**src/rtl/ac3_quant_out.sv**
```systemverilog
// Output stage of the AC3 accumulator: captures four lanes, quantizes each to Pa bits
// (shift, round-half-up, optional ReLU, saturate) and streams them over valid/ready.
module ac3_quant_out #(
    parameter int M   = 16,
    parameter int Pa  = 8,
    parameter int Pw  = 4,
    parameter int MNO = 288,
    parameter int SHW = 5,
    parameter int AW  = $clog2(M) + Pa + Pw + $clog2(MNO)
) (
    input  logic                 clk,
    input  logic                 rst,
    input  logic                 load,
    input  logic signed [AW-1:0] in_0,
    input  logic signed [AW-1:0] in_1,
    input  logic signed [AW-1:0] in_2,
    input  logic signed [AW-1:0] in_3,
    input  logic [SHW-1:0]       shamt,
    input  logic                 relu_en,
    output logic signed [Pa-1:0] out_data,
    output logic [1:0]           out_lane,
    output logic                 out_valid,
    input  logic                 out_ready,
    output logic                 acc_clr,
    output logic                 busy,
    output logic                 done,
    output logic                 sat_flag
);

    typedef enum logic [1:0] {S_IDLE, S_CALC, S_SEND} state_t;

    localparam logic signed [AW:0] QMAX = (AW+1)'((2 ** (Pa-1)) - 1);
    localparam logic signed [AW:0] QMIN = (AW+1)'(-(2 ** (Pa-1)));

    state_t                r_state;
    state_t                w_next;
    logic signed [AW-1:0]  r_x [4];
    logic [SHW-1:0]        r_shamt;
    logic                  r_relu;
    logic [1:0]            r_lane;
    logic signed [Pa-1:0]  r_data;
    logic                  r_done;
    logic                  r_sat;
    logic signed [AW:0]    w_r;
    logic                  w_clip;
    logic signed [Pa-1:0]  w_q;

    // One extra bit of headroom keeps the rounding add from wrapping.
    function automatic logic signed [AW:0] round_shift(input logic signed [AW-1:0] x,
                                                       input logic [SHW-1:0]       sh);
        int                 s;
        logic signed [AW:0] rnd;
        s   = (int'(sh) > AW-1) ? AW-1 : int'(sh);
        rnd = (s == 0) ? '0 : ((AW+1)'(1) <<< (s - 1));
        return ((AW+1)'(x) + rnd) >>> s;
    endfunction

    function automatic logic signed [Pa-1:0] saturate(input logic signed [AW:0] v);
        if (v > QMAX)      return Pa'(QMAX);
        else if (v < QMIN) return Pa'(QMIN);
        else               return Pa'(v);
    endfunction

    always_comb begin
        w_r = round_shift(r_x[r_lane], r_shamt);
        if (r_relu && w_r[AW]) w_r = '0;
        w_clip = (w_r > QMAX) || (w_r < QMIN);
        w_q    = saturate(w_r);
    end

    always_comb begin
        w_next = r_state;
        case (r_state)
            S_IDLE:  if (load) w_next = S_CALC;
            S_CALC:  w_next = S_SEND;
            S_SEND:  if (out_ready) w_next = (r_lane == 2'd3) ? S_IDLE : S_CALC;
            default: w_next = S_IDLE;
        endcase
    end

    always_ff @(posedge clk or posedge rst) begin
        if (rst) begin
            r_state <= S_IDLE;
            r_x     <= '{default: '0};
            r_shamt <= '0;
            r_relu  <= 1'b0;
            r_lane  <= 2'd0;
            r_data  <= '0;
            r_done  <= 1'b0;
            r_sat   <= 1'b0;
        end else begin
            r_state <= w_next;
            r_done  <= 1'b0;
            case (r_state)
                S_IDLE: if (load) begin
                    r_x[0]  <= in_0;
                    r_x[1]  <= in_1;
                    r_x[2]  <= in_2;
                    r_x[3]  <= in_3;
                    r_shamt <= shamt;
                    r_relu  <= relu_en;
                    r_lane  <= 2'd0;
                    r_sat   <= 1'b0;
                end
                S_CALC: begin
                    r_data <= w_q;
                    if (w_clip) r_sat <= 1'b1;
                end
                S_SEND: if (out_ready) begin
                    if (r_lane == 2'd3) r_done <= 1'b1;
                    else                r_lane <= r_lane + 2'd1;
                end
                default: ;
            endcase
        end
    end

    // Lane 0 is only ever in CALC once per batch, so this is a single pulse.
    assign acc_clr   = (r_state == S_CALC) && (r_lane == 2'd0);
    assign out_valid = (r_state == S_SEND);
    assign busy      = (r_state != S_IDLE);
    assign out_data  = r_data;
    assign out_lane  = r_lane;
    assign done      = r_done;
    assign sat_flag  = r_sat;

endmodule
```
**config.mk**
```make
export PLATFORM = ihp-sg13g2
export DESIGN_NAME = ac3_quant_out
export DESIGN_NICKNAME = d
export VERILOG_FILES = /design/src/rtl/ac3_quant_out.sv
export SDC_FILE = /design/constraint.sdc
export NUM_CORES = 1
export LEC_CHECK = 0
export ABC_AREA = 1
export ABC_CLOCK_PERIOD_IN_PS = 3150
export BUFFER_PORTS_ARGS = -buffer_cell sg13g2_buf_2
export CORE_MARGIN = 35
export CORE_UTILIZATION = 53
export DETAILED_ROUTE_END_ITERATION = 16
export GPL_TIMING_DRIVEN = 0
export PLACE_DENSITY = 0.82
export SYNTH_ARGS = -nofsm -noshare
export SYNTH_HDL_FRONTEND = slang
export SYNTH_SLANG_ARGS = --single-unit
```
**constraint.sdc**
```tcl
create_clock -name clk -period 3.15 [get_ports clk]
set_clock_uncertainty 0.2 [all_clocks]
set_input_delay 0.4725 -clock clk [delete_from_list [all_inputs] [get_ports clk]]
set_output_delay 0.4725 -clock clk [all_outputs]
set_load 0.01 [all_outputs]
```
Word-level counts from Yosys, hierarchy flattened
Index checks and enable logic that the tools add are counted.

operators by class
  $add $sub $neg = 3
  $lt $le $gt $ge = 4
  equal/unequal tests = 7
  shift-type cells = 2
  mux-type cells = 22
  bitwise gates (word level) = 1
  reductions and logical operators = 13

operators by type and width
  kind                                                            count
  two-way mux 26 bit                                              2
  binary-select mux 25 bit (select 2 bit)                         1
  two-way mux 25 bit                                              2
  zero test 32 bit                                                1
  <<< shifter 1 x 32 -> 26 bit, first input constant              1
  adder 25 x 26 -> 26 bit                                         1
  greater-than comparator 26 x 8 -> 1 bit, second input constant  1
  less-than comparator 26 x 8 -> 1 bit, second input constant     1
  >>> shifter 26 x 5 -> 26 bit                                    1
  two-way mux 8 bit                                               2
  two-way mux 2 bit                                               5
  two-way mux 1 bit                                               6
  inequality test 2 bit, second input constant                    3
  case mux 2 bit (3 select lines)                                 1
  nonzero test 2 bit                                              3
  subtractor 5 x 1 -> 6 bit, second input constant                1
  greater-than comparator 5 bit, second input constant            1
  two-way mux 5 bit                                               1
  equality test 2 bit, second input constant                      2
  zero test 2 bit                                                 2
  case mux 2 bit (2 select lines)                                 1
  AND reduction 2 bit                                             2
  AND reduction 4 bit                                             1
  greater-or-equal comparator 3 bit, second input constant        1
  other kinds (8)                                                 9

storage, ports and cells
  flip-flop bits (word level) = 120
  input bits = 110
  output and inout port bits = 15

Logic depth before layout (Yosys ltp)
Gate-level depths: netlist of run 1.

  word-level depth = 13
  gate-level depth with buffers = 51
  depth with buffers taken out = 50

Worst setup path after synthesis of run 1
Ideal clock, no wire load.

  kind = register to register
  from = reg r_shamt[4]
  to = reg r_data[2], in the netlist out_data[2]
  setup time = 0.126 ns
  data arrival time = 3.008 ns
  required time = 2.824 ns
  slack = -0.184 ns
  cell stages (with the launch flop) = 48
  buffers on the path = 2
  cell sequence = dfrbpq_1 > buf_16 > nand2_2 > inv_4 > nor2_2 > nand2_2 > nor2_2 > nand2_2 > nor2_2 > a21oi_2 > o21ai_1 > nand2_1 > nand2_2 > nand2_2 > nand2_2 > nand3_1 > nand2_2 > nand2_2 > (+12 left out) > nand2_2 > nand2_2 > nand2_2 > nand2_2 > nand3_1 > buf_8 > nand2_2 > nand3_1 > nand3_1 > nand3_1 > nand2_2 > nor3_2 > and2_1 > nand2_1 > nor2_2 > nand2_2 > a21oi_2 > a21oi_1

between the ends
  longest elaborated chain between the ends = 12
  elaborated cells on any way between the ends = 14

RTL lines
  item                                  RTL line  source
  start, declared                       38        logic [SHW-1:0] r_shamt;
  start signal, assigned                100       r_shamt <= shamt;
  greater-than comparator 5 bit         53        s = (int'(sh) > AW-1) ? AW-1 : int'(sh);
  two-way mux 5 bit *                   53
  subtractor 5 x 1 -> 6 bit             54        rnd = (s == 0) ? '0 : ((AW+1)'(1) <<< (s - 1));
  <<< shifter 1 x 32 -> 26 bit          54
  two-way mux 26 bit                    54
  adder 25 x 26 -> 26 bit               55        return ((AW+1)'(x) + rnd) >>> s;
  >>> shifter 26 x 5 -> 26 bit *        55
  logical AND 1 bit                     66        if (r_relu && w_r[AW]) w_r = '0;
  two-way mux 26 bit *                  66
  less-than comparator 26 x 8 -> 1 bit  60        else if (v < QMIN) return Pa'(QMIN);
  two-way mux 8 bit                     60
  two-way mux 8 bit *                   59        if (v > QMAX) return Pa'(QMAX);
  end signal, assigned                  106       r_data <= w_q;
  end, declared                         41        logic signed [Pa-1:0] r_data;

Every way passes the cells marked *; elsewhere a longest branch is shown, timed or not.
A chain may end at the register's enable or synchronous reset.

Worst setup path after layout of run 1
  from = reg r_lane[1], in the netlist out_lane[1]
  to = reg r_data[5], in the netlist out_data[5]

between the ends
  longest elaborated chain between the ends = 11
  elaborated cells on any way between the ends = 12

RTL lines
  item                                                     RTL line  source
  start, declared                                          40        logic [1:0] r_lane;
  start signal, assigned                                   111       else r_lane <= r_lane + 2'd1;
  NOT 2 -> 3 bit (implied by the code) *                   65        w_r = round_shift(r_x[r_lane], r_shamt);
  binary-select mux 25 bit (select 2 bit) *                65
  two-way mux 25 bit (implied by the code) * (2 in a row)  65
  adder 25 x 26 -> 26 bit *                                55
  >>> shifter 26 x 5 -> 26 bit *                           55
  logical AND 1 bit                                        66
  two-way mux 26 bit *                                     66
  less-than comparator 26 x 8 -> 1 bit                     60
  two-way mux 8 bit                                        60
  two-way mux 8 bit *                                      59

Every way passes the cells marked *; elsewhere a longest branch is shown, timed or not. The select of a mux whose other input is x is not followed.

==> results of run 1 <==
repair_timing:
item,4_1_cts,5_1_grt
gates resized for setup,43,45
pin swaps,41,53
setup buffers,117,63
endpoints found under the setup margin,9,9
cell usage after synthesis (all sizes together):
cell	instances
nor2	114
nand2b	28
nand4	1
a21oi	67
xnor2	14
nand3	52
inv	83
and3	1
nor3	16
and2	18
nand2	174
dfrbpq	120
o21ai	52
mux2	96
a221oi	9
xor2	12
a21o	2
buf	44
nor2b	7
a22oi	37
cells in the final DEF (no fill, tap or decap), types with 7 or more instances in the layout:
master and n:
sg13g2_buf_8 42, sg13g2_nand2b_1 28, sg13g2_nand2_2 66, sg13g2_nand2_1 108
sg13g2_buf_1 238, sg13g2_nor2_1 92, sg13g2_inv_1 78, sg13g2_a21oi_2 17
sg13g2_dfrbpq_1 115, sg13g2_buf_4 8, sg13g2_a221oi_1 9, sg13g2_inv_2 8
sg13g2_and2_1 17, sg13g2_nor3_1 9, sg13g2_xnor2_1 14, sg13g2_xor2_1 12
sg13g2_mux2_1 96, sg13g2_nand3_1 52, sg13g2_o21ai_1 52, sg13g2_nor2_2 22
sg13g2_buf_16 16, sg13g2_a22oi_1 37, sg13g2_nor3_2 7, sg13g2_a21oi_1 50
sg13g2_buf_2 142
metal layers:
| metal | global-route usage [%] | vias to the layer above | wire length [um] |
|---|---|---|---|
| Metal2 | 24.8 | 4152 | 21100 |
| Metal5 | 0 | - | 47 |
| Metal3 | 14.0 | 793 | 17300 |
| Metal4 | 1.19 | 8 | 5700 |
| Metal1 | - | 4082 | - |
per-stage QoR:
step / area (um2) / TNS (ps) / hold slack, ps
floorplan: 14000 / -1370 / 66.1
detailed placement: 15600 / -7600 / 79.6
global route: 18700 / -9860 / 46.9
finish: 18700 / -7360 / 88.5
CTS: 18200 / -4520 / 58.0
global placement: 15100 / -61050 / 76.9
area by class of cell:
class / instances / share of cell area, %
multi-input combinational: 700 / 39.7
sequential: 120 / 31.4
timing repair buffer: 354 / 15.7
clock buffer: 49 / 8.03
inverter: 83 / 2.67
buffer: 43 / 2.21
clock inverter: 8 / 0.233
flip-flops by register name, indices dropped and copies added, names as in the netlist:
signal and count:
r_x 100, r_shamt 5, r_relu 1, done 1
out_lane 2, sat_flag 1, r_state 2, out_data 8
worst max-delay path: cells and delay by family, from the launching register on:
| family | cells | cell delay, ps |
|---|---|---|
| xor gates and xnor gates | 1 | 150 |
| AOI/OAI and AO/OA | 11 | 1230 |
| DFF | 1 | 180 |
| buffers and inverters | 4 | 370 |
| and+or+nand+nor | 21 | 1770 |
final timing paths:
| path | endpoint | slack, ps | depth (start not counted) |
|---|---|---|---|
| max | out_data[5] | -900 | 37 |
| min | r_x[77] | 90 | 3 |
| max reg2reg | out_data[5] | -900 | 37 |
| min reg2reg | r_x[77] | 100 | 2 |
| max in group asynchronous | r_x[59] | 1340 | 7 |
| min in group asynchronous | r_shamt[0] | 400 | 3 |
cells by family (layout without fill, tap and decap cells):
group,after synthesis,count (layout),share of synthesized area [%]
multiplexers,96,96,12.4
flip-flops,120,120,41.9
buffers and inverters,127,537,6.38
AND/OR/NAND/NOR,411,411,24.7
XOR/XNOR,26,26,2.69
AO/OA/AOI/OAI,167,167,11.9
==> results.md, run 1 <==
Run status:
- The flow ran to the end, but the final reports show violations.
- The final reports fail on fanout limit, setup timing.

Global route:
- The number of global-route vias before repair is 8065.
- Global routing used 9.69% of the available tracks.
- The number of antenna violations at the first check in global routing is 0.
- The total overflow left after global routing is 0.
- Entering global routing, the biggest net connects 17 pins.
- The first global-routing pass estimated 60600 um of wire.

Placement:
- The post-detailed-placement half-perimeter wirelength is 28500 um.
- The cell count after placement is 1134.
- The count of input and output buffers is 124.
- The post-placement worst setup slack is -961 ps.
- The placer's final routability congestion estimate is 0.532.

Worst setup path:
- STA classifies the critical path startpoint as a flip-flop.
- The beginning of the worst register-to-register path is out_lane[1].
- The data required time at the worst endpoint is 3190 ps.
- The slowest stage of the critical path belongs to the cell sg13g2_dfrbpq_1.
- The maximum fanout along the worst path is 8.
- The first element of the critical path is out_lane[1].
- The worst stage delay on the critical path is 180 ps.
- The most frequent cell on the critical path is sg13g2_nand2_1.
- The sort of element at the end of the critical path is a flip-flop.
- The setup path with the least slack is of type reg2reg.
- The arrival time reported for the critical path endpoint is 4090 ps.

Timing:
- The hold violation count in the final report is 0.
- Setup repair after global routing could not meet its margin everywhere.
- Headroom to the max-slew limit came out at 86.3%.
- The final count of pins violating max slew was 0.
- The worst-case setup margin in the final layout is -900 ps.
- The setup violation total in the final timing report is 9.
- The post-route minimum period is 4050 ps.
- The max-fanout violation count is 1.
- The maximum frequency from static timing analysis is 0.247 GHz.
- The pin slew with the least headroom to its limit is 344 ps.
- The final period utilization is 129%.

Floorplanning:
- The core region area is 0.0258 mm2.
- In this run the horizontal extent of the chip is 233 um.
- In this run the core area contains 42 standard-cell rows.
- The number of well taps is 0.
- The area enclosed by the die boundary is 0.0541 mm2.
- The die span in y is 233 um.
- The initial cell density of the core is 54.4%.
- In this run the count of I/O pins placed on the die edge is 125.

CTS:
- The clock drives 120 sinks.
- TritonCTS built the clock tree.
- Clock-pin slew was measured on the worst setup and hold paths at 30 ps.
- The maximum root-to-sink buffer count is 3.
- The clock network latency to the later pin of the worst-skew pair is 370 ps.
- The number of hold buffers added after CTS was 0.
- In this run the number of H-tree levels came out at 5.
- The number of clock buffers added by TritonCTS is 49.
- CTS placed an instance of sg13g2_buf_8 at the clock tree root.

Routing:
- After detailed routing, the number of remaining DRC violations is 0.
- The number of detailed-route iterations in the first pass is 5.
- The via density per instance is 6.66.
- The final layout contains routed wiring with a total length of 44200 um.
- The average wire per standard cell is 32.6 um.
- The remaining antenna violation count is 0.
- In this run, the number of DRC markers left after iteration 0 of detailed routing was 927.
- Summing over every cut layer, the via total after detailed routing is 9035.

Logic synthesis:
- The synthesized design contains 120 register bits.
- For this run, the number of Yosys warnings is 1.
- Synthesis instantiated 31 different standard cells from the library.
- Averaged over all synthesized cells, the footprint is 14.8 um2.
- When the netlist entered floorplanning its net count stood at 1057.
- The cell type with the highest aggregate area in the netlist is sg13g2_dfrbpq_1.
- The sequential element share of the synthesized area is 41.9%.
- The number of standard cells after synthesis is 947.
- In the post-synthesis netlist, the biggest area contributors are sg13g2_dfrbpq_1, sg13g2_mux2_1, sg13g2_nand2_1.
- The area share of the largest cell type after synthesis is 41.9%.
- The synthesized area is 0.0140 mm2.

Cells and area:
- The area taken by flip-flops and latches is 0.00589 mm2.
- The final layout contains 1461 nets.
- The finished layout holds 1357 standard cells, fillers aside.
- The antenna cell count is 0.
- In the final layout, the multi-input gates occupy 0.00744 mm2.
- The share of layout cells above drive strength 1 is 25.1%.
- The relative area change from synthesis to final layout is 33.5%.
- At the end of the flow the core is filled with cells to 72.7%.
- The filler cell count in the final layout is 998.

Job:
- The tool flagged a number of max-cap violations equal to 0.

Min path:
- In this run the most critical hold path is launched from in_0[2].
- The tightest min-delay check is of the in2reg type.
Power of run 1 is left out: the tool's default activity adds up to more than one toggle a clock period on the data nets, which glitch-free logic cannot reach.
==> run 2: changes to the inputs <==
Settings changed: ABC_AREA 1 to 0, CORE_UTILIZATION 53 to 55.
==> results.md, run 2 <==
CTS:
- The number of buffers created by CTS is 49 (unchanged).
- TritonCTS built the clock tree.
- The clock-pin slew on the worst setup and hold paths is 30 ps (about the same).
- Clock tree synthesis selected as its root buffer the cell sg13g2_buf_8.
- The hold-fix buffer count after cts was 0 (unchanged).
- The H-tree depth was 5 (unchanged).
- The total clock sinks is 120 (unchanged).
- The maximum root-to-sink buffer count was 3 (unchanged).
- The clock network latency to the later pin of the worst-skew pair is 370 ps (about the same).

Floorplanning:
- The initial cell density of the core is 56.5% (+2.1 points).
- The die span in y is 252 um (+8.5%).
- The number of well taps is 0 (unchanged).
- The number of I/O pins was 125 (unchanged).
- The area enclosed by the die boundary is 0.0637 mm2 (+18%).
- The die outline width is 252 um (+8.5%).
- The core region area is 0.0324 mm2 (+26%).
- The total number of placement rows came to 47 (+12%).

Logic synthesis:
- The sequential element share of the synthesized area is 32.1% (-9.8 points).
- The area share of the largest cell type after synthesis is 32.1% (-9.8 points).
- The synthesized net count is 1309 (+24%).
- The most common cell in the synthesized netlist is sg13g2_mux2_1.
- The per-instance average area after synthesis is 15.3 um2 (+3.1%).
- The count of warnings emitted by yosys is 1 (unchanged).
- The leading register cell type out of synthesis is sg13g2_dfrbpq_1.
- Of all cell types, the one taking the most synthesized area is sg13g2_dfrbpq_1.
- The number of synthesized register bits is 120 (unchanged).
- Counting instances in the post-synthesis netlist gives the leading cell types as sg13g2_mux2_1, sg13g2_dfrbpq_1, sg13g2_nand2_1.
- The number of standard cells after synthesis is 1199 (+27%).
- The count of unique library cells instantiated by Yosys is 37 (+19%).
- The synthesized area is 0.0183 mm2 (+31%).
- Ranked by total cell area, the synthesized netlist is headed by sg13g2_dfrbpq_1, sg13g2_mux2_1, sg13g2_mux4_1.

Cells and area:
- The relative area change from synthesis to final layout is 25.4%.
- The antenna cell count was 0 (unchanged).
- The number of nets in the layout came to 1670 (+14%).
- The number of flip-flops under the largest register name came to 100 (unchanged).
- The share of layout cells above drive strength 1 is 21.4% (-3.7 points).
- The library cells used most frequently in the layout, excluding fill and tap cells, are sg13g2_buf_1, sg13g2_buf_2, sg13g2_mux2_1.
- r_x holds more flip-flops than any other register.
- Leaving out fill and tap cells, the most frequent cell in the layout is sg13g2_buf_1.

Worst setup path:
- The critical path starts at out_lane[0].
- The reg-to-reg critical path endpoint is sat_flag.
- The path depth of the worst reg2reg path is 25 (-32%).
- The maximum fanout along the worst path is 8 (unchanged).
- The critical path ends at sat_flag.
- The reg-to-reg setup timing slack is -730 ps (+170 ps).
- In this run the critical register-to-register path is launched from out_lane[0].
- STA classifies the critical path endpoint as a flip-flop.
- The type of element launching the critical path is a flip-flop.
- The start-to-end type of the worst setup path is reg2reg.
- By instance count, the cell type seen most on the critical path is sg13g2_buf_1.
- The data required time at the worst endpoint is 3190 ps (about the same).
- The critical path's slowest cell is sg13g2_a21o_1.
- The worst stage delay on the critical path came to 290 ps (+110 ps).
- The arrival time reported for the critical path endpoint is 3910 ps (-180 ps).

Timing:
- Setup repair after global routing could not meet its margin everywhere.
- The final count of pins violating max slew is 0 (unchanged).
- The final period utilization came to 123% (-5.5 points).
- The max-fanout violation count is 1 (unchanged).
- The post-route minimum period was 3880 ps (-174 ps).
- The maximum frequency from static timing analysis is 0.258 GHz (+4.5%).
- The worst-case setup margin in the final layout is -726 ps (+174 ps).
- The pin slew with the least headroom to its limit is 411 ps (+67.2 ps).
- The tightest slew margin relative to the limit is 83.6% (-2.7 points).
- The setup violation total in the final timing report is 8 (-1).
- The hold violation count in the final report was 0 (unchanged).
- The worst-case hold slack is 94.8 ps (+6.29 ps).
- The total negative slack was -5760 ps (+1600 ps).

Routing:
- The count of unresolved DRC violations after routing was 0 (unchanged).
- The via density per instance is 8.35 (+25%).
- The detailed router's first-iteration violation count is 1939 (+110%).
- The number of detailed-route iterations in the first pass is 7 (+2).
- The via count came to 13100 (+45%).
- The average wire per standard cell is 46.0 um (+41%).
- The remaining antenna violation count is 0 (unchanged).
- The wire length after detailed routing was 72000 um (+63%).

Global route:
- The overall fraction of global-route tracks in use is 13.2% (+3.5 points).
- The number of antenna violations at the first check in global routing is 0 (unchanged).
- The wire length of the first global-routing pass is 95600 um (+58%).
- The overflow left after global routing is 0 (unchanged).
- The maximum number of pins on one net before global-route repair is 17 (unchanged).
- The number of global-route vias before repair was 11600 (+43%).

Job:
- The number of max-cap violations is 0 (unchanged).

Min path:
- The worst hold path belongs to the class in2reg.

Placement:
- The post-detailed-placement half-perimeter wirelength is 43500 um (+53%).
- The placer's final routability congestion estimate is 0.568 (+6.7%).
- The count of input and output buffers is 124 (unchanged).

Run status:
- The flow ran to the end, but the final reports show violations.
- The checks that failed: fanout limit, setup timing.
## run 2: cells by family (layout without fill, tap and decap cells)
group	Yosys count	in the layout	synth area share (%)
AND/OR/NAND/NOR	475	475	23.5
flip-flops	120	120	32.1
AO/OA/AOI/OAI	267	267	15.6
multiplexers	166	166	19.9
XOR/XNOR	25	25	1.98
buffers and inverters	146	513	6.96
## run 2: cell type report
type	instances	area (um2)
Fill cell	1286	9450
Buffer	106	1060
Clock buffer	49	1500
Multi-Input combinational cell	933	11400
Inverter	26	149
Clock inverter	8	43.5
Timing Repair Buffer	324	2960
Sequential cell	120	5880
## run 2: worst min path at each step
stage | from | to | slack [ps] | cells past startpoint
global placement | out_data[7] | out_data[7] | 100 | 1
finish | in_0[2] | r_x[77] | 90 | 2
CTS | in_2[16] | r_x[41] | 80 | 2
floorplan | r_state[1] | r_state[1] | 100 | 2
detailed placement | out_data[7] | out_data[7] | 110 | 1
global route | in_0[4] | r_x[79] | 70 | 2
## run 2: timing repair
action / in CTS / in global routing
endpoints found under the setup margin: 9 / 8
resized for setup: 86 / 43
setup buffers: 57 / 49
cloned: 0 / 0
pin swaps: 28 / 46
## run 2: routing by layer
layer | share of wire, % | GRT usage (%) | vias to the layer above | wire, um
Metal3 | 40 | 19.4 | 1669 | 29000
Metal4 | 20 | 3.65 | 164 | 14200
Metal5 | 0.83 | 0.0160 | - | 600
Metal2 | 39 | 31.2 | 6040 | 28300
Metal1 | - | - | 5205 | -
## run 2: stage by stage
stage / cells / instance area, um2 / setup slack, ps / util [%]
after floorplan: 1199 / 18300 / -59.7 / -
after global placement: 1323 / 19400 / -625 / 60.0
after detailed placement: 1417 / 20100 / -1210 / 62.1
after CTS: 1525 / 22400 / -488 / 69.3
final: 1566 / 23000 / -726 / 70.9
after global routing: 1566 / 23000 / -881 / 70.9
## run 2: critical path, delay by kind of cell (launching register included)
kind,cells,cell delay (ps)
buffers and inverters,10,1150
flip-flops,1,210
AO/OA/AOI/OAI,9,1310
AND/OR/NAND/NOR,5,630
multiplexers,1,220
Power of run 2 is left out for the same reason.
==> run 3: changes to the inputs <==
Settings changed: PLACE_DENSITY 0.82 to 0.81, RECOVER_POWER set to 25.
==> results.md, run 3 (synthesized netlist as in run 2, its figures left out) <==
Run status:
- The flow ran to the end, but the final reports show violations.
- The final reports fail on fanout limit, setup timing.

CTS:
- TritonCTS built the clock tree.
- The clock-pin slew on the worst setup and hold paths is 30 ps (about the same).
- The total clock sinks is 120 (unchanged).
- The maximum root-to-sink buffer count is 3 (unchanged).
- The H-tree depth was 5 (unchanged).
- The number of buffers created by CTS is 49 (unchanged).
- The library cell used as clock root buffer is sg13g2_buf_8.
- The hold-fix buffer count after cts is 0 (unchanged).
- The clock network latency to the later pin of the worst-skew pair is 370 ps (about the same).

Routing:
- The Metal4 layer wire length in the routed design is 12500 um (-12%).
- The remaining antenna violation count is 0 (unchanged).
- The number of detailed-route iterations in the first pass is 5 (-2).
- The wire length after detailed routing came to 69000 um (-4.2%).
- The via count was 12800 (-2.4%).
- The detailed router's first-iteration violation count is 1847 (-4.7%).
- The via density per instance is 8.14 (-2.5%).
- The wire length on Metal2 is 28400 um (+0.34%).
- The detailed-routed wire length on Metal3 came to 27500 um (-4.9%).
- The average wire per standard cell is 44.0 um (-4.4%).
- The count of unresolved DRC violations after routing came to 0 (unchanged).

Cells and area:
- The number of flip-flops under the largest register name is 100 (unchanged).
- The final design area excluding fillers is 0.0231 mm2 (+0.70%).
- The final design utilization came to 71.3% (+0.50 points).
- The leading cell type in the layout, fill and taps excluded is sg13g2_buf_1.
- The relative area change from synthesis to final layout is 26.3%.
- Counting flops per register, the top entry is r_x.
- The final cell count without fillers came to 1569 (+0.19%).
- In the layout the commonest cells are sg13g2_buf_1, sg13g2_buf_2, sg13g2_mux2_1.
- The antenna cell count is 0 (unchanged).
- The number of nets in the layout was 1673 (+0.18%).
- The share of layout cells above drive strength 1 is 21.5% (+0.087 points).

Placement:
- The placer's final routability congestion estimate was 0.581 (+2.2%).
- The post-detailed-placement half-perimeter wirelength is 43000 um (-1.3%).
- The cell area after placement is 0.0201 mm2 (unchanged).
- The count of input and output buffers is 124 (unchanged).
- The cell count after placement is 1417 (unchanged).

Timing:
- The hold violation count in the final report was 0 (unchanged).
- The tightest slew margin relative to the limit is 85.5% (+1.8 points).
- The final count of pins violating max slew is 0 (unchanged).
- The worst-case setup margin in the final layout is -590 ps (+137 ps).
- The max-fanout violation count is 1 (unchanged).
- The pin slew with the least headroom to its limit was 365 ps (-46.4 ps).
- Setup repair after global routing could not meet its margin everywhere.
- The final period utilization was 119% (-4.3 points).
- The maximum frequency from static timing analysis is 0.267 GHz (+3.7%).
- The setup violation total in the final timing report is 8 (unchanged).
- The post-route minimum period was 3740 ps (-137 ps).

Global route:
- The overall fraction of global-route tracks in use was 12.6% (-0.60 points).
- The wire length of the first global-routing pass is 92300 um (-3.5%).
- After global routing, the most crowded layer is Metal2.
- The number of antenna violations at the first check in global routing is 0 (unchanged).
- The Metal3 demand-to-capacity share in global routing was 18.5% (-0.89 points).
- The number of global-route vias before repair is 11500 (-0.13%).
- The Metal4 layer usage reported by global route came to 2.81% (-0.84 points).
- The global-route Metal2 utilization was 30.4% (-0.75 points).
- The maximum number of pins on one net before global-route repair was 17 (unchanged).
- The overflow left after global routing came to 0 (unchanged).

Floorplanning:
- The total number of placement rows came to 47 (unchanged).
- The number of I/O pins was 125 (unchanged).
- The number of well taps is 0 (unchanged).
- The core region area came to 0.0324 mm2 (unchanged).
- The area enclosed by the die boundary is 0.0637 mm2 (unchanged).
- The die span in y is 252 um (unchanged).
- The die outline width was 252 um (unchanged).
- The initial cell density of the core came to 56.5% (unchanged).

Worst setup path:
- The start-to-end type of the worst setup path is reg2reg.
- The sort of element at the end of the critical path is a flip-flop.
- STA classifies the critical path startpoint as a flip-flop.
- The maximum fanout along the worst path came to 8 (unchanged).
- The data required time at the worst endpoint is 3200 ps (about the same).
- The arrival time reported for the critical path endpoint is 3790 ps (-120 ps).

Min path:
- The path class of the tightest hold or removal check is in2reg.

Job:
- The number of max-cap violations is 0 (unchanged).
==> run 3: cell count changes in the layout (fill, tap and decap cells not counted), moves of 5 or more <==
cell | previous run | this run
sg13g2_buf_2 | 185 | 171
sg13g2_buf_1 | 201 | 206
sg13g2_buf_8 | 47 | 53
sg13g2_buf_4 | 26 | 32
==> run 3: repair_timing <==
action | CTS | global route
pin swaps | 47 | 39
resized for setup | 121 | 31
setup buffers | 70 | 41
endpoints found under the setup margin | 9 | 8
==> run 3: worst max-delay path, stage by stage (launching register included) <==
cell and delay, ps:
sg13g2_dfrbpq_2 210, sg13g2_buf_16 100, sg13g2_buf_16 80, sg13g2_mux4_1 220, sg13g2_buf_2 150, sg13g2_nand3_1 180
sg13g2_a22oi_1 170, sg13g2_o21ai_1 110, sg13g2_a21o_2 210, sg13g2_a21o_2 190, sg13g2_buf_2 100, sg13g2_buf_8 80
sg13g2_a221oi_1 180, sg13g2_o21ai_1 110, sg13g2_xnor2_1 120, sg13g2_mux4_1 210, sg13g2_mux4_1 200, sg13g2_nand3_1 130
sg13g2_nor4_2 190, sg13g2_a21oi_2 90, sg13g2_o21ai_1 120, sg13g2_buf_4 150, sg13g2_a21o_1 110
==> run 3: stage by stage <==
stage,hold WS (ps),setup slack (ps),setup TNS [ps]
2_1_floorplan,96.1,-59.7,-410
3_3_place_gp,102,-553,-55370
3_5_place_dp,111,-1210,-9690
4_1_cts,72.3,-405,-3150
5_1_grt,70.6,-706,-5590
6_report,83.0,-590,-4640
==> run 3: layer usage <==
metal | share of wire [%] | up-vias
Metal3 | 40 | 1496
Metal2 | 41 | 5964
Metal5 | 0.94 | -
Metal1 | - | 5217
Metal4 | 18 | 92
==> run 3: worst paths after layout <==
kind / end / start / slack, ps / cells after the start
worst max-delay path: out_data[0] / out_lane[0] / -590 / 22
worst min-delay path: r_state[1] / out_ready / 80 / 2
worst max register to register: out_data[0] / out_lane[0] / -590 / 22
worst min register to register: out_data[7] / out_data[7] / 120 / 1
max in group asynchronous: r_x[82] / rst / 1260 / 7
min in group asynchronous: r_x[35] / rst / 340 / 3
==> run 3: final cells by class <==
| class | count | area [um2] |
|---|---|---|
| multi-input combinational | 933 | 11400 |
| fill | 1309 | 9280 |
| buffer | 105 | 1110 |
| inverter | 26 | 152 |
| clock buffer | 49 | 1500 |
| timing repair buffer | 328 | 3060 |
| clock inverter | 8 | 43.5 |
| sequential | 120 | 5880 |
Power of run 3 is left out for the same reason.
